[config.mk]
export PLATFORM = asap7
export DESIGN_NAME = uart_apb_csr
export DESIGN_NICKNAME = d
export VERILOG_FILES = /design/src/rtl/uart_apb_pkg.sv /design/src/rtl/uart_apb_fifo.sv /design/src/rtl/uart_apb_csr.sv
export SDC_FILE = /design/constraint.sdc
export NUM_CORES = 1
export LEC_CHECK = 0
export BUFFER_PORTS_ARGS = -buffer_cell BUFx2_ASAP7_75t_R
export CAP_MARGIN = 15
export CORE_ASPECT_RATIO = 1.1
export CORE_MARGIN = 1
export CORE_UTILIZATION = 35
export CORNER = BC
export DETAILED_ROUTE_END_ITERATION = 16
export HOLD_SLACK_MARGIN = 8.0
export SETUP_SLACK_MARGIN = 5.0
export SLEW_MARGIN = 20
export SYNTH_ARGS = -nofsm -noshare
export SYNTH_HDL_FRONTEND = slang
export SYNTH_SLANG_ARGS = --single-unit
[constraint.sdc]
# times in ps, capacitances in fF
create_clock -name clk -period 300 [get_ports clk]
set_input_delay 60 -clock clk [delete_from_list [all_inputs] [get_ports clk]]
set_output_delay 60 -clock clk [all_outputs]
set_load 2 [all_outputs]
[src/rtl/uart_apb_pkg.sv]
// uart_apb_pkg
//  Shared constants for the UART APB register block:
//   - register byte addresses (ADDR_DATA .. ADDR_IRQ_EN)
//   - STATUS register bit positions
//   - baud divisor reset value
package uart_apb_pkg;

    localparam logic [7:0] ADDR_DATA   = 8'h00;
    localparam logic [7:0] ADDR_CTRL   = 8'h04;
    localparam logic [7:0] ADDR_MODE   = 8'h08;
    localparam logic [7:0] ADDR_STATUS = 8'h0C;
    localparam logic [7:0] ADDR_BAUD   = 8'h10;
    localparam logic [7:0] ADDR_IRQ_EN = 8'h14;

    localparam int ST_TX_EMPTY   = 0;
    localparam int ST_TX_FULL    = 1;
    localparam int ST_RX_EMPTY   = 2;
    localparam int ST_RX_FULL    = 3;
    localparam int ST_RX_OVF     = 4;
    localparam int ST_TX_CNT_LSB = 8;
    localparam int ST_RX_CNT_LSB = 16;

    localparam int BAUD_RST = 434;

endpackage

[src/rtl/uart_apb_fifo.sv]
// uart_apb_fifo
//  Synchronous FIFO used for both the TX and RX character buffers.
//  Ports:
//   clk, rst      clock, asynchronous active-high reset
//   push, wdata   write strobe and data (ignored when full unless popping)
//   pop           read strobe (ignored when empty); rdata is the current head
//   full, empty   occupancy flags
//   count         number of stored entries, $clog2(DEPTH)+1 bits
//  A simultaneous push and pop on a full FIFO is legal: the pop frees the
//  slot that the push fills, so count is unchanged and order is preserved.
module uart_apb_fifo
    import uart_apb_pkg::*;
#(
    parameter int W     = 10,
    parameter int DEPTH = 8
) (
    input  logic                     clk,
    input  logic                     rst,
    input  logic                     push,
    input  logic [W-1:0]             wdata,
    input  logic                     pop,
    output logic [W-1:0]             rdata,
    output logic                     full,
    output logic                     empty,
    output logic [$clog2(DEPTH):0]   count
);

    localparam int PTR_W = $clog2(DEPTH);
    localparam int CNT_W = PTR_W + 1;

    // Head must be visible combinationally (tx_data, read-data capture), so
    // this array maps to LUT RAM / flops rather than a registered-read BRAM.
    logic [W-1:0]     mem [DEPTH];
    logic [PTR_W-1:0] wr_ptr_reg;
    logic [PTR_W-1:0] rd_ptr_reg;
    logic [CNT_W-1:0] count_reg;

    logic push_ok;
    logic pop_ok;

    assign full    = (count_reg == CNT_W'(DEPTH));
    assign empty   = (count_reg == '0);
    assign pop_ok  = pop & ~empty;
    assign push_ok = push & (~full | pop_ok);
    assign rdata   = mem[rd_ptr_reg];
    assign count   = count_reg;

    always_ff @(posedge clk) begin
        if (push_ok) begin
            mem[wr_ptr_reg] <= wdata;
        end
    end

    // DEPTH is a power of two, so pointer overflow wraps mod DEPTH.
    always_ff @(posedge clk or posedge rst) begin
        if (rst) begin
            wr_ptr_reg <= '0;
            rd_ptr_reg <= '0;
            count_reg  <= '0;
        end else begin
            if (push_ok) begin
                wr_ptr_reg <= wr_ptr_reg + PTR_W'(1);
            end
            if (pop_ok) begin
                rd_ptr_reg <= rd_ptr_reg + PTR_W'(1);
            end
            case ({push_ok, pop_ok})
                2'b10:   count_reg <= count_reg + CNT_W'(1);
                2'b01:   count_reg <= count_reg - CNT_W'(1);
                default: count_reg <= count_reg;
            endcase
        end
    end

endmodule

[src/rtl/uart_apb_csr.sv]
// uart_apb_csr
//  APB3 slave register block between the APB bus and the UART TX/RX engines.
//  Holds TX/RX character FIFOs plus CTRL, MODE, BAUD and STATUS registers.
//  Ports:
//   clk, rst                         clock, asynchronous active-high reset
//   psel/penable/pwrite/paddr/pwdata APB request
//   prdata/pready/pslverr            APB response (registered at setup phase)
//   tx_data/tx_valid/tx_ready        TX engine handshake (head of TX FIFO)
//   rx_data/rx_valid                 RX engine strobe (no backpressure)
//   tx_en/rx_en/mode/baud            control outputs to the UART engines
//   irq                              only when UART_APB_IRQ_EN is defined
//  Optional feature macro: UART_APB_IRQ_EN adds irq and IRQ_EN at 0x14.
module uart_apb_csr
    import uart_apb_pkg::*;
#(
    parameter int DATA_W = 10,
    parameter int DEPTH  = 8,
    parameter int BAUD_W = 20
) (
    input  logic              clk,
    input  logic              rst,
    input  logic              psel,
    input  logic              penable,
    input  logic              pwrite,
    input  logic [7:0]        paddr,
    input  logic [31:0]       pwdata,
    output logic [31:0]       prdata,
    output logic              pready,
    output logic              pslverr,
    output logic [DATA_W-1:0] tx_data,
    output logic              tx_valid,
    input  logic              tx_ready,
    input  logic [DATA_W-1:0] rx_data,
    input  logic              rx_valid,
    output logic              tx_en,
    output logic              rx_en,
    output logic              mode,
    output logic [BAUD_W-1:0] baud
`ifdef UART_APB_IRQ_EN
    ,
    output logic              irq
`endif
);

    localparam int CNT_W = $clog2(DEPTH) + 1;
    localparam logic [DATA_W-1:0] LOW8_MASK = DATA_W'(8'hFF);

    logic [31:0]       prdata_reg;
    logic              pslverr_reg;
    logic              pending_reg;   // a setup phase was seen and not yet completed
    logic              tx_en_reg;
    logic              rx_en_reg;
    logic              mode_reg;
    logic              rx_ovf_reg;
    logic [BAUD_W-1:0] baud_reg;

    logic [31:0]       rdata_next;
    logic              err_next;

    logic [7:0]        addr;
    logic              setup_ph;
    logic              acc_ok;
    logic              wr_hit;
    logic              rd_hit;

    logic              tx_push;
    logic              tx_pop;
    logic [DATA_W-1:0] tx_wdata;
    logic              tx_full;
    logic              tx_empty;
    logic [CNT_W-1:0]  tx_count;

    logic              rx_push;
    logic              rx_pop;
    logic [DATA_W-1:0] rx_head;
    logic [DATA_W-1:0] rx_head_m;
    logic              rx_full;
    logic              rx_empty;
    logic [CNT_W-1:0]  rx_count;

    logic [31:0]       status;

    assign addr     = paddr & 8'hFC;
    assign setup_ph = psel & ~penable;
    // Errors were decided at setup; an erroring or reset-orphaned access
    // changes nothing on its access edge.
    assign acc_ok   = psel & penable & pending_reg & ~pslverr_reg;
    assign wr_hit   = acc_ok & pwrite;
    assign rd_hit   = acc_ok & ~pwrite;

    assign tx_wdata  = mode_reg ? pwdata[DATA_W-1:0] : (pwdata[DATA_W-1:0] & LOW8_MASK);
    assign tx_push   = wr_hit & (addr == ADDR_DATA);
    assign tx_valid  = ~tx_empty & tx_en_reg;
    assign tx_pop    = tx_valid & tx_ready;

    assign rx_push   = rx_valid & rx_en_reg;
    assign rx_pop    = rd_hit & (addr == ADDR_DATA);
    assign rx_head_m = mode_reg ? rx_head : (rx_head & LOW8_MASK);

    assign status = {8'd0, 8'(rx_count), 8'(tx_count), 3'd0,
                     rx_ovf_reg, rx_full, rx_empty, tx_full, tx_empty};

    uart_apb_fifo #(.W(DATA_W), .DEPTH(DEPTH)) u_tx_fifo (
        .clk   (clk),
        .rst   (rst),
        .push  (tx_push),
        .wdata (tx_wdata),
        .pop   (tx_pop),
        .rdata (tx_data),
        .full  (tx_full),
        .empty (tx_empty),
        .count (tx_count)
    );

    uart_apb_fifo #(.W(DATA_W), .DEPTH(DEPTH)) u_rx_fifo (
        .clk   (clk),
        .rst   (rst),
        .push  (rx_push),
        .wdata (rx_data),
        .pop   (rx_pop),
        .rdata (rx_head),
        .full  (rx_full),
        .empty (rx_empty),
        .count (rx_count)
    );

`ifdef UART_APB_IRQ_EN
    logic [2:0] irq_en_reg;
    logic       irq_reg;
    logic [2:0] irq_cause;

    assign irq_cause = {rx_ovf_reg, tx_empty, ~rx_empty};
    assign irq       = irq_reg;

    always_ff @(posedge clk or posedge rst) begin
        if (rst) begin
            irq_en_reg <= '0;
            irq_reg    <= 1'b0;
        end else begin
            if (wr_hit && addr == ADDR_IRQ_EN) begin
                irq_en_reg <= pwdata[2:0];
            end
            irq_reg <= |(irq_en_reg & irq_cause);
        end
    end
`endif

    // Response decode, evaluated during the setup phase.
    always_comb begin
        rdata_next = '0;
        err_next   = 1'b0;
        case (addr)
            ADDR_DATA: begin
                if (pwrite) begin
                    err_next = tx_full;
                end else if (rx_empty) begin
                    err_next = 1'b1;
                end else begin
                    rdata_next = 32'(rx_head_m);
                end
            end
            ADDR_CTRL: begin
                rdata_next = {30'd0, rx_en_reg, tx_en_reg};
            end
            ADDR_MODE: begin
                rdata_next = {31'd0, mode_reg};
            end
            ADDR_STATUS: begin
                if (pwrite) begin
                    err_next = |(pwdata & ~(32'd1 << ST_RX_OVF));
                end else begin
                    rdata_next = status;
                end
            end
            ADDR_BAUD: begin
                if (pwrite) begin
                    err_next = (pwdata[BAUD_W-1:0] == '0);
                end else begin
                    rdata_next = 32'(baud_reg);
                end
            end
`ifdef UART_APB_IRQ_EN
            ADDR_IRQ_EN: begin
                rdata_next = {29'd0, irq_en_reg};
            end
`endif
            default: begin
                err_next = 1'b1;
            end
        endcase
        if (pwrite) begin
            rdata_next = '0;
        end
    end

    always_ff @(posedge clk or posedge rst) begin
        if (rst) begin
            prdata_reg  <= '0;
            pslverr_reg <= 1'b0;
            pending_reg <= 1'b0;
            tx_en_reg   <= 1'b0;
            rx_en_reg   <= 1'b0;
            mode_reg    <= 1'b0;
            rx_ovf_reg  <= 1'b0;
            baud_reg    <= BAUD_W'(BAUD_RST);
        end else begin
            if (setup_ph) begin
                prdata_reg  <= rdata_next;
                pslverr_reg <= err_next;
                pending_reg <= 1'b1;
            end else if (!psel || penable) begin
                pending_reg <= 1'b0;
            end

            if (wr_hit) begin
                case (addr)
                    ADDR_CTRL: begin
                        tx_en_reg <= pwdata[0];
                        rx_en_reg <= pwdata[1];
                    end
                    ADDR_MODE: mode_reg <= pwdata[0];
                    ADDR_BAUD: baud_reg <= pwdata[BAUD_W-1:0];
                    default: ;
                endcase
            end

            // A new overflow wins over a simultaneous W1C.
            if (rx_push && rx_full && !rx_pop) begin
                rx_ovf_reg <= 1'b1;
            end else if (wr_hit && addr == ADDR_STATUS && pwdata[ST_RX_OVF]) begin
                rx_ovf_reg <= 1'b0;
            end
        end
    end

    assign prdata  = prdata_reg;
    assign pslverr = pslverr_reg;
    assign pready  = 1'b1;
    assign tx_en   = tx_en_reg;
    assign rx_en   = rx_en_reg;
    assign mode    = mode_reg;
    assign baud    = baud_reg;

endmodule
* Yosys cells after proc, flatten, opt, wreduce, memory -nomap -nowiden
Memory sizes are Yosys's and may differ from the RTL's. Cells that the tools add are included.
Storage, ports and cells: register bits after elaboration 78, bits in writable memories 160, logic and storage cells 98, memories 2
Cells by class: add/subtract/negate cells 8, equality and inequality tests 10, mux-type cells 20, bitwise gates (word level) 24, reduce and logical (&&, ||, !) cells 20
Memory list:
- u_rx_fifo.mem | words 8, bits a word 10, read ports 1, clocked after memory_dff 0, write ports 1, line uart_apb_fifo.sv:33 | logic [W-1:0] mem [DEPTH];
- u_tx_fifo.mem | words 8, bits a word 10, read ports 1, clocked after memory_dff 0, write ports 1, line uart_apb_fifo.sv:33
Operators by type and width (number):
- $pmux W20 S5 | 1
- $mux W32 | 1
- $reduce_or A31 Y1 | 1
- $mux W10 | 3
- $logic_not A20 Y1 | 1
- $pmux W4 S2 | 2
- $and A1 B1 Y1 | 15
- $add A3 B1 Y3 const B | 4
- $eq A6 B2 Y1 const B | 2
- $mux W1 | 12
- $add A4 B1 Y4 const B | 2
- $eq A4 B4 Y1 const B | 2
- $logic_not A4 Y1 | 2
- $logic_not A8 Y1 | 1
- $reduce_bool A2 Y1 | 4
- $sub A4 B1 Y4 const B | 2
- $not A1 Y1 | 7
- $eq A6 B1 Y1 const B | 1
- $eq A6 B3 Y1 const B | 1
- $reduce_and A2 Y1 | 3
- $eq A2 B1 Y1 const B | 2
- $eq A2 B2 Y1 const B | 2
- $logic_and A1 B1 Y1 | 4
- $pmux W1 S4 | 1
- other kinds (4) | 6

* Logic depth before layout (Yosys ltp)
Gate-level depths: netlist of run 1.
depth in word-level cells 10, depth in mapped cells 9, gate-level depth less buffers 8

* Modules after synthesis
From an unflattened synthesis of run 1, not the netlist that was laid out.
Second synthesis, totals: cell total of the unflattened synthesis 1354, area total of the unflattened synthesis 171.709 um^2
By module, submodules not included:
- uart_apb_fifo | instances 2, cells an instance 539, area an instance 67.432 um^2, sequential area each 27.119 um^2
- uart_apb_csr | instances 1, cells an instance 276, area an instance 36.844 um^2, sequential area each 17.438 um^2

* Worst setup path before layout of run 1
Ideal clock, no wire load.
path type in2reg, start point input paddr[2], end point register u_tx_fifo.count_reg[3], in the netlist u_tx_fifo.count[3], library setup time 14.7 ps, data arrival time 250.8 ps, setup slack 34.5 ps, cell stages on the path 9, buffers on the path 1, path through OR4x2 OR2x2 BUFx6f OAI21x1 FAx1 INVx1 OR5x1 OA21x2 XNOR2x2
Between the ends: longest elaborated chain between the ends 5
RTL lines:
- from (decl) | line uart_apb_csr.sv:25 | input logic [7:0] paddr,
- $logic_not A8 Y1 * | line uart_apb_csr.sv:92 | assign tx_push = wr_hit & (addr == ADDR_DATA);
- $and A1 B1 Y1 * | line uart_apb_csr.sv:92
- $and A1 B1 Y1 * | line uart_apb_fifo.sv:44 | assign push_ok = push & (~full | pop_ok);
- $eq A2 B1 Y1 / $eq A2 B2 Y1 (equally long branches) | line uart_apb_fifo.sv:67 | case ({push_ok, pop_ok})
- $pmux W4 S2 / $reduce_bool A2 Y1 (equally long branches)
- to (signal assigned) | line uart_apb_fifo.sv:68 | 2'b10: count_reg <= count_reg + CNT_W'(1);
- to (signal assigned) | line uart_apb_fifo.sv:69 | 2'b01: count_reg <= count_reg - CNT_W'(1);
- to (signal assigned) | line uart_apb_fifo.sv:70 | default: count_reg <= count_reg;
- to (decl) | line uart_apb_fifo.sv:36 | logic [CNT_W-1:0] count_reg;
Every way passes the cells marked *; elsewhere a longest branch is shown, timed or not. A chain may end at the register's enable or synchronous reset.

* Worst setup path in the final report of run 1
start point register u_tx_fifo.rd_ptr_reg[1], end point output tx_data[0]
Between the ends: longest elaborated chain between the ends 1
RTL lines:
- from (decl) | line uart_apb_fifo.sv:35 | logic [PTR_W-1:0] rd_ptr_reg;
- from (signal assigned) | line uart_apb_fifo.sv:65 | rd_ptr_reg <= rd_ptr_reg + PTR_W'(1);
- $mem_v2 Z8 W10
- to (decl) | line uart_apb_csr.sv:30 | output logic [DATA_W-1:0] tx_data,
Every way passes these cells.

==> key figures, run 1 <==
Global routing
  – Congestion Overflow GR: 0
  – Largest net degree at the start of global routing: 51
  – GRT Resource Usage Total: 0.0799
  – First-pass GRT wire length: approximately 5800 microns
  – Vias in the first global route: around 11,000

Place
  – Placer congestion estimate: between 0.5 and 0.6
  – Dpl hpwl: around 2800 microns
  – Number of port buffers: 109

CTS
  – H-Tree Depth: 1
  – Max Root-Sink Buffers: 3
  – Clock transition at path regs: 15 ps
  – CTS Sinks: ~230
  – CTS tree: built
  – CTS buffer count: 14
  – Root Buffer: BUFx8
  – Clock Latency Late Sink: about 64 ps
  – # hold bufs at CTS: 0

Synth
  – Async S/R FF share, synth: 0.292
  – Top cell type's share of synthesized area: 0.279
  – Syn. warnings: 1
  – Synthesized instance count: approximately 1,300
  – Ys flop type: DFFHQNx1
  – Cell taking the most area after synthesis: DFFHQNx1
  – Synth Register Bits: 226
  – Syn avg cell area: around 0.13 sq um
  – Synth cell types: 36
  – Seq/Total Area, Yosys: 0.428
  – Mapped Area: ~170 sq um
  – Area contributors post-synth: DFFHQNx1, DFFASRHQNx1, NAND2x1, OA21x2, AO21x1

Drt
  – Post-route ant nets: 0
  – Vias per inst: roughly 7.4
  – Initial DRC Count: 342
  – DRT Wirelength: between 3000 and 4000 microns
  – DR pass1 iterations: 4
  – Post-route DRC: 0
  – Vias: 11,900
  – Post-DR wirelength/cell: between 2 and 2.5 microns

Critical path
  – Worst setup EP type: output port
  – Required time of the critical path: approximately 240 ps
  – Startpoint types: register
  – Critical setup path kind: reg -> out
  – Crit path DAT: 237 ps
  – CP Max Fanout: 41

Run status
  – Outcome: finished clean

Power
  – Power share of the combinational group: 0.125
  – Net switching power: approximately 580 uW
  – P per Cell Area: roughly 12,000 nW/um^2
  – Sw frac: 0.265
  – Power Total: 2.20 mW
  – Clock network power share: 0.384
  – Peak supply drop: 0.00773 V
  – Internal Power: 1.62 mW
  – Pleak: about 130 nW
  – Register share of total power: 0.492

Timing
  – Max Clock Freq: 3.37 GHz
  – Worst Tran Pin Value: 153 ps
  – Slew margin rel.: 0.522
  – Final Cycle Share: 0.990
  – Slew Limit Fails: 0
  – Clk_skew: ~5.3 ps
  – Setup violations, final: 0
  – Minimum clock period: 297 ps
  – Unrepaired setup endpoints after global routing: yes
  – Final Hold Viols: 0
  – Setup TNS: 0 ps

Layout
  – Syn-to-layout area delta: 10.0%
  – Fraction of layout cells with a size suffix above 1: 0.304
  – Top flop regs: u_rx_fifo.mem (80), u_tx_fifo.mem (80)
  – Diode count: 0
  – Final #Nets: 1,508

Die
  – I/O pin count: between 100 and 150
  – Core area: between 400 and 500 sq um
  – Die height: ~25 microns
  – Die W: about 23 microns
  – FP Rows: 84
  – Initial Utilization: 0.355
  – DIE AREA: 570 sq um

Run
  – Max Cap Viol: 0

Hold path
  – Worst hold path type: in -> reg
## cell type report
type / instances / area [sq um]
clock buffer: 17 / 4.56
clock inverter: 6 / 0.423
fill: 2304 / 287
inverter: 187 / 8.27
multi-input combinational: 784 / 77.9
sequential: 226 / 71.7
tap: 168 / 4.90
tie: 79 / 3.46
timing repair buffer: 157 / 13.1
## what timing repair did
item,in CTS,in global routing
setup buffers,0,5
hold endpoints to repair,0,0
endpoints found under the setup margin,10,10
gates cloned,0,3
pin swaps,0,6
resized for setup,7,16
## metal layers
layer / global-route usage / wire length, microns
M2: 0.181 / 1520
M5: 0.0226 / 183
M3: 0.169 / 1980
M7: 0 / 0
M6: 0 / 0
M4: 0.0139 / 234
## cell usage in the layout (no fill, tap or decap), drive strengths merged
master and count:
NOR2 18, OA211 68, AND4 44, AND5 2, OR3 58, AO22 8, FA 2, AOI21 2
BUF 174, OR4 16, OR5 18, OR2 17, OAI21 18, XNOR2 11, OAI22 15, OA31 1
NOR3 2, TIELO 12, AND2 9, NAND2 179, AO21 99, OA33 1, AO221 4, OA222 1
INV 193, DFFASRHQN 66, XOR2 2, AND3 38, DFFHQN 160, AO32 2, OA21 149, TIEHI 67
## Yosys cell counts (8+ instances only)
master       number
INVx1           186
NAND2x1         179
DFFHQNx1        160
OA21x2          149
AO21x1           99
BUFx2            98
OA211x2          68
DFFASRHQNx1      66
OR3x1            58
AND4x1           44
AND3x1           38
BUFx3            20
NOR2x1           18
OAI21x1          18
OR5x1            18
OR2x2            17
OAI22x1          15
OR4x1            15
XNOR2x2          11
AND2x2            9
AO22x1            8
## logic make-up (layout without fill, tap and decap cells)
kind of cell | count (synthesis) | after routing | synth area share
and+or+nand+nor | 401 | 401 | 0.219
AOI/OAI and AO/OA | 368 | 368 | 0.231
buffers and inverters | 310 | 367 | 0.106
DFF | 226 | 226 | 0.428
xor gates and xnor gates | 13 | 13 | 0.0124
adders and majority gates | 2 | 2 | 0.00244
other | 2 | 79 | 0.000522
## worst paths after layout
kind | start | to | slack, ps | cells past startpoint
hold reg to reg | prdata[12] | prdata[12] | 40 | 1
setup / recovery | u_tx_fifo.rd_ptr_reg[1] | tx_data[0] | 3 | 5
setup reg to reg | u_tx_fifo.count[1] | u_tx_fifo.count[3] | 40 | 8
hold / removal | pwdata[12] | baud[12] | 12 | 2
min in group asynchronous | rst | baud[6] | 28 | 2
max in group asynchronous | rst | u_rx_fifo.wr_ptr_reg[0] | 191 | 3
## worst max-delay path, stage by stage (launching register included)
cell	delay [ps]
DFFASRHQNx1	50
BUFx10	28
OA211x2	37
OR3x1	21
OA21x2	13
BUFx2	15
## power by group through the flow
stage	logic (mW)	clock network [mW]	registers (mW)
CTS	0.255	0.855	1.08
finish	0.275	0.844	1.08
global placement	0.253	0	1.12
detailed placement	0.254	0	1.12
floorplan	0.203	0	1.12
global route	0.287	0.886	1.08
## stage by stage
stage | util | area (sq um) | hold slack, ps | instances | setup slack [ps]
after floorplan | - | 171 | 37.6 | 1399 | 34.5
after global placement | 0.378 | 178 | 39.0 | 1593 | 23.8
after detailed placement | 0.378 | 178 | 39.9 | 1593 | 22.3
after CTS | 0.388 | 183 | 10.2 | 1616 | 3.78
after global routing | 0.391 | 184 | 8.35 | 1624 | -6.96
final | 0.391 | 184 | 11.9 | 1624 | 3.08
Note: power is estimated with default switching activity, not from simulation.
==> inputs of run 2 (changes only) <==
PLACE_DENSITY = 0.52   (was unset)
==> run 2 against run 1 <==
Compared with the run above:
- global-route usage rose by 0.44 points
- maximum frequency increased by 0.29%
- cell count increased by 0.12%
- sequential share of layout area decreased by 0.15 points
- utilization grew 0.15 points
- register-to-register slack gained 5 ps
- count of clock-buffer cells in the layout rose by 3
- worst hold slack got worse by 2.0 ps
- sequential power hardly changed
- clock power is 5.5% higher
- critical endpoint is now tx_data[2]
==> key figures, run 2 (synthesis results as in run 1) <==
Run status
  – Outcome: finished clean (unchanged)

CTS
  – CTS tree: built (unchanged)
  – Clock transition at path regs: 18 ps (was 15 ps)
  – Clock Latency Late Sink: 64 ps (about the same)
  – CTS buffer count: 14 (unchanged)
  – H-Tree Depth: 1 (unchanged)
  – Root Buffer: BUFx8 (unchanged)
  – CTS Sinks: 226 (unchanged)
  – Max Root-Sink Buffers: 3 (unchanged)

Power
  – Peak supply drop: 0.00752 V (was 0.00773 V)
  – Sw frac: 0.263 (was 0.265)
  – Internal Power: 1.66 mW (was 1.62 mW)
  – Clock network power share: 0.395 (was 0.384)
  – Pleak: 127 nW (was 126 nW)
  – Net switching power: 593 uW (was 582 uW)
  – P per Cell Area: 12,200 nW/um^2 (was 11,900 nW/um^2)
  – Register share of total power: 0.481 (was 0.492)
  – Power share of the combinational group: 0.124 (was 0.125)

Layout
  – Fraction of layout cells with a size suffix above 1: 0.307 (was 0.304)
  – Most common cell after layout, fill and taps aside: INVx1 (unchanged)
  – Top flop regs: u_rx_fifo.mem (80), u_tx_fifo.mem (80) (unchanged)
  – Leading cell types in the layout, fill and taps excluded: INVx1, NAND2x1, DFFHQNx1, OA21x2, BUFx2 (unchanged)
  – Syn-to-layout area delta: 10.5% (was 10.0%)
  – Final #Nets: 1,509 (was 1,508)
  – Final Non-Filler Cells: 1,626 (was 1,624)
  – Multi-input gate area: 78.0 sq um (was 77.9 sq um)
  – Filler cells: 2,401 (was 2,304)
  – Diode count: 0 (unchanged)
  – Storage cell area: 71.7 sq um (unchanged)

Critical path
  – R2R cell count: 8 (unchanged)
  – Required time of the critical path: 240 ps (about the same)
  – Delay of the slowest critical-path stage: 49 ps (was 50 ps)
  – Worst setup EP type: output port (unchanged)
  – Reg2reg setup slack: 46 ps (was 40 ps)
  – CP Max Fanout: 7 (was 41)
  – CP Depth: 7 (was 5)
  – Critical Path, Cell by Cell: BUFx6f > BUFx12f > NAND2x1 > OA211x2 > OR3x1 > OA21x2 > BUFx2 (was BUFx10 > OA211x2 > OR3x1 > OA21x2 > BUFx2)
  – Crit path DAT: 236 ps (was 237 ps)
  – Top Family by Delay on Critical Path: buffers and inverters (was compound AO/OA/AOI/OAI gates)
  – Buf/Inv on CP: 3 (was 2)
  – Critical setup path kind: reg -> out (unchanged)
  – Slowest cell on crit path: DFFASRHQNx1 (unchanged)
  – Reg2reg start: u_tx_fifo.count[0] (was u_tx_fifo.count[1])
  – Startpoint types: register (unchanged)
  – Critical R2R Capture: u_tx_fifo.count[3] (unchanged)

Drt
  – Post-route DRC: 0 (unchanged)
  – Post-route ant nets: 0 (unchanged)
  – DR pass1 iterations: 4 (unchanged)
  – Initial DRC Count: 214 (was 342)
  – Post-DR wirelength/cell: 2.55 microns (was 2.41 microns)
  – Vias per inst: 7.33 (was 7.35)
  – Vias: 11,900 (about the same)
  – DRT Wirelength: 4140 microns (was 3920 microns)

Hold path
  – Worst Hold Launch: pwdata[11] (was pwdata[12])
  – Worst hold path type: in -> reg (unchanged)
  – Worst Hold End: baud[11] (was baud[12])
  – Hold Path Cell Cnt: 2 (unchanged)

Timing
  – Max Clock Freq: 3.38 GHz (was 3.37 GHz)
  – Slew Limit Fails: 0 (unchanged)
  – Setup violations, final: 0 (unchanged)
  – Worst Tran Pin Value: 119 ps (was 153 ps)
  – Unrepaired setup endpoints after global routing: yes (unchanged)
  – Clk_skew: 6.58 ps (was 5.27 ps)
  – Final Cycle Share: 0.987 (was 0.990)
  – Final Hold Viols: 0 (unchanged)
  – Slew margin rel.: 0.630 (was 0.522)
  – Setup TNS: 0 ps (unchanged)
  – Minimum clock period: 296 ps (was 297 ps)

Place
  – Placer congestion estimate: 0.567 (about the same)
  – Inst Count DP: 1,594 (was 1,593)
  – Number of port buffers: 109 (unchanged)
  – Dpl hpwl: 2910 microns (was 2780 microns)

Die
  – Core area: 472 sq um (unchanged)
  – Die W: 22.9 microns (unchanged)
  – FP Rows: 84 (unchanged)
  – Die height: 24.9 microns (unchanged)
  – DIE AREA: 570 sq um (unchanged)
  – Initial Utilization: 0.355 (unchanged)
  – I/O pin count: 125 (unchanged)

Global routing
  – Congestion Overflow GR: 0 (unchanged)
  – GRT Resource Usage Total: 0.0843 (was 0.0799)
  – Largest net degree at the start of global routing: 41 (was 51)
  – First-pass GRT wire length: 6080 microns (was 5820 microns)
  – Vias in the first global route: 10,600 (about the same)

Run
  – Max Cap Viol: 0 (unchanged)
run 2: how the worst max path moves through the flow:
stage	from	to	slack, ps
after detailed placement	penable	u_tx_fifo.mem[7][6]	23
final	u_tx_fifo.rd_ptr_reg[0]	tx_data[2]	4
after global placement	penable	u_tx_fifo.mem[7][0]	24
after global routing	u_tx_fifo.rd_ptr_reg[0]	tx_data[2]	0.4
after floorplan	paddr[2]	u_tx_fifo.count[3]	35
after CTS	u_tx_fifo.rd_ptr_reg[0]	tx_data[8]	5
run 2: layout make-up:
class | count | area share
tap | 168 | 0.0265
tie | 79 | 0.0187
sequential | 226 | 0.387
inverter | 187 | 0.0448
clock inverter | 4 | 0.00181
clock buffer | 20 | 0.0272
multi-input combinational | 784 | 0.421
timing repair buffer | 158 | 0.0722
run 2: metal layers:
metal	up-vias	wire [microns]	GRT usage
M3	533	2050	0.177
M1	4589	-	-
M6	0	0	0
M5	0	169	0.0204
M4	105	217	0.0125
M7	-	0	0
M2	6695	1710	0.199
run 2: through the flow:
| stage | utilization | power [mW] | area (sq um) | hold WS (ps) | setup WS, ps |
|---|---|---|---|---|---|
| detailed placement | 0.378 | 1.37 | 178 | 38.4 | 22.6 |
| floorplan | - | 1.32 | 171 | 37.6 | 34.5 |
| global placement | 0.378 | 1.37 | 178 | 39.0 | 24.3 |
| CTS | 0.391 | 2.26 | 184 | 8.57 | 4.84 |
| global route | 0.392 | 2.31 | 185 | 9.06 | 0.400 |
| finish | 0.392 | 2.25 | 185 | 9.94 | 3.95 |
run 2: what timing repair did:
item | CTS | global route
gates resized for setup | 11 | 16
setup endpoints to repair | 10 | 10
pin swaps | 0 | 2
setup buffers | 3 | 1
hold endpoints to repair | 0 | 0
hold buffers | 0 | 0
gates cloned | 2 | 2
run 2: power by group through the flow:
stage               Sequential (mW)  Combinational (mW)  Clock, mW
finish                         1.08               0.280      0.890
floorplan                      1.12               0.203          0
global placement               1.12               0.254          0
CTS                            1.08               0.267      0.906
global route                   1.08               0.292      0.934
detailed placement             1.12               0.255          0
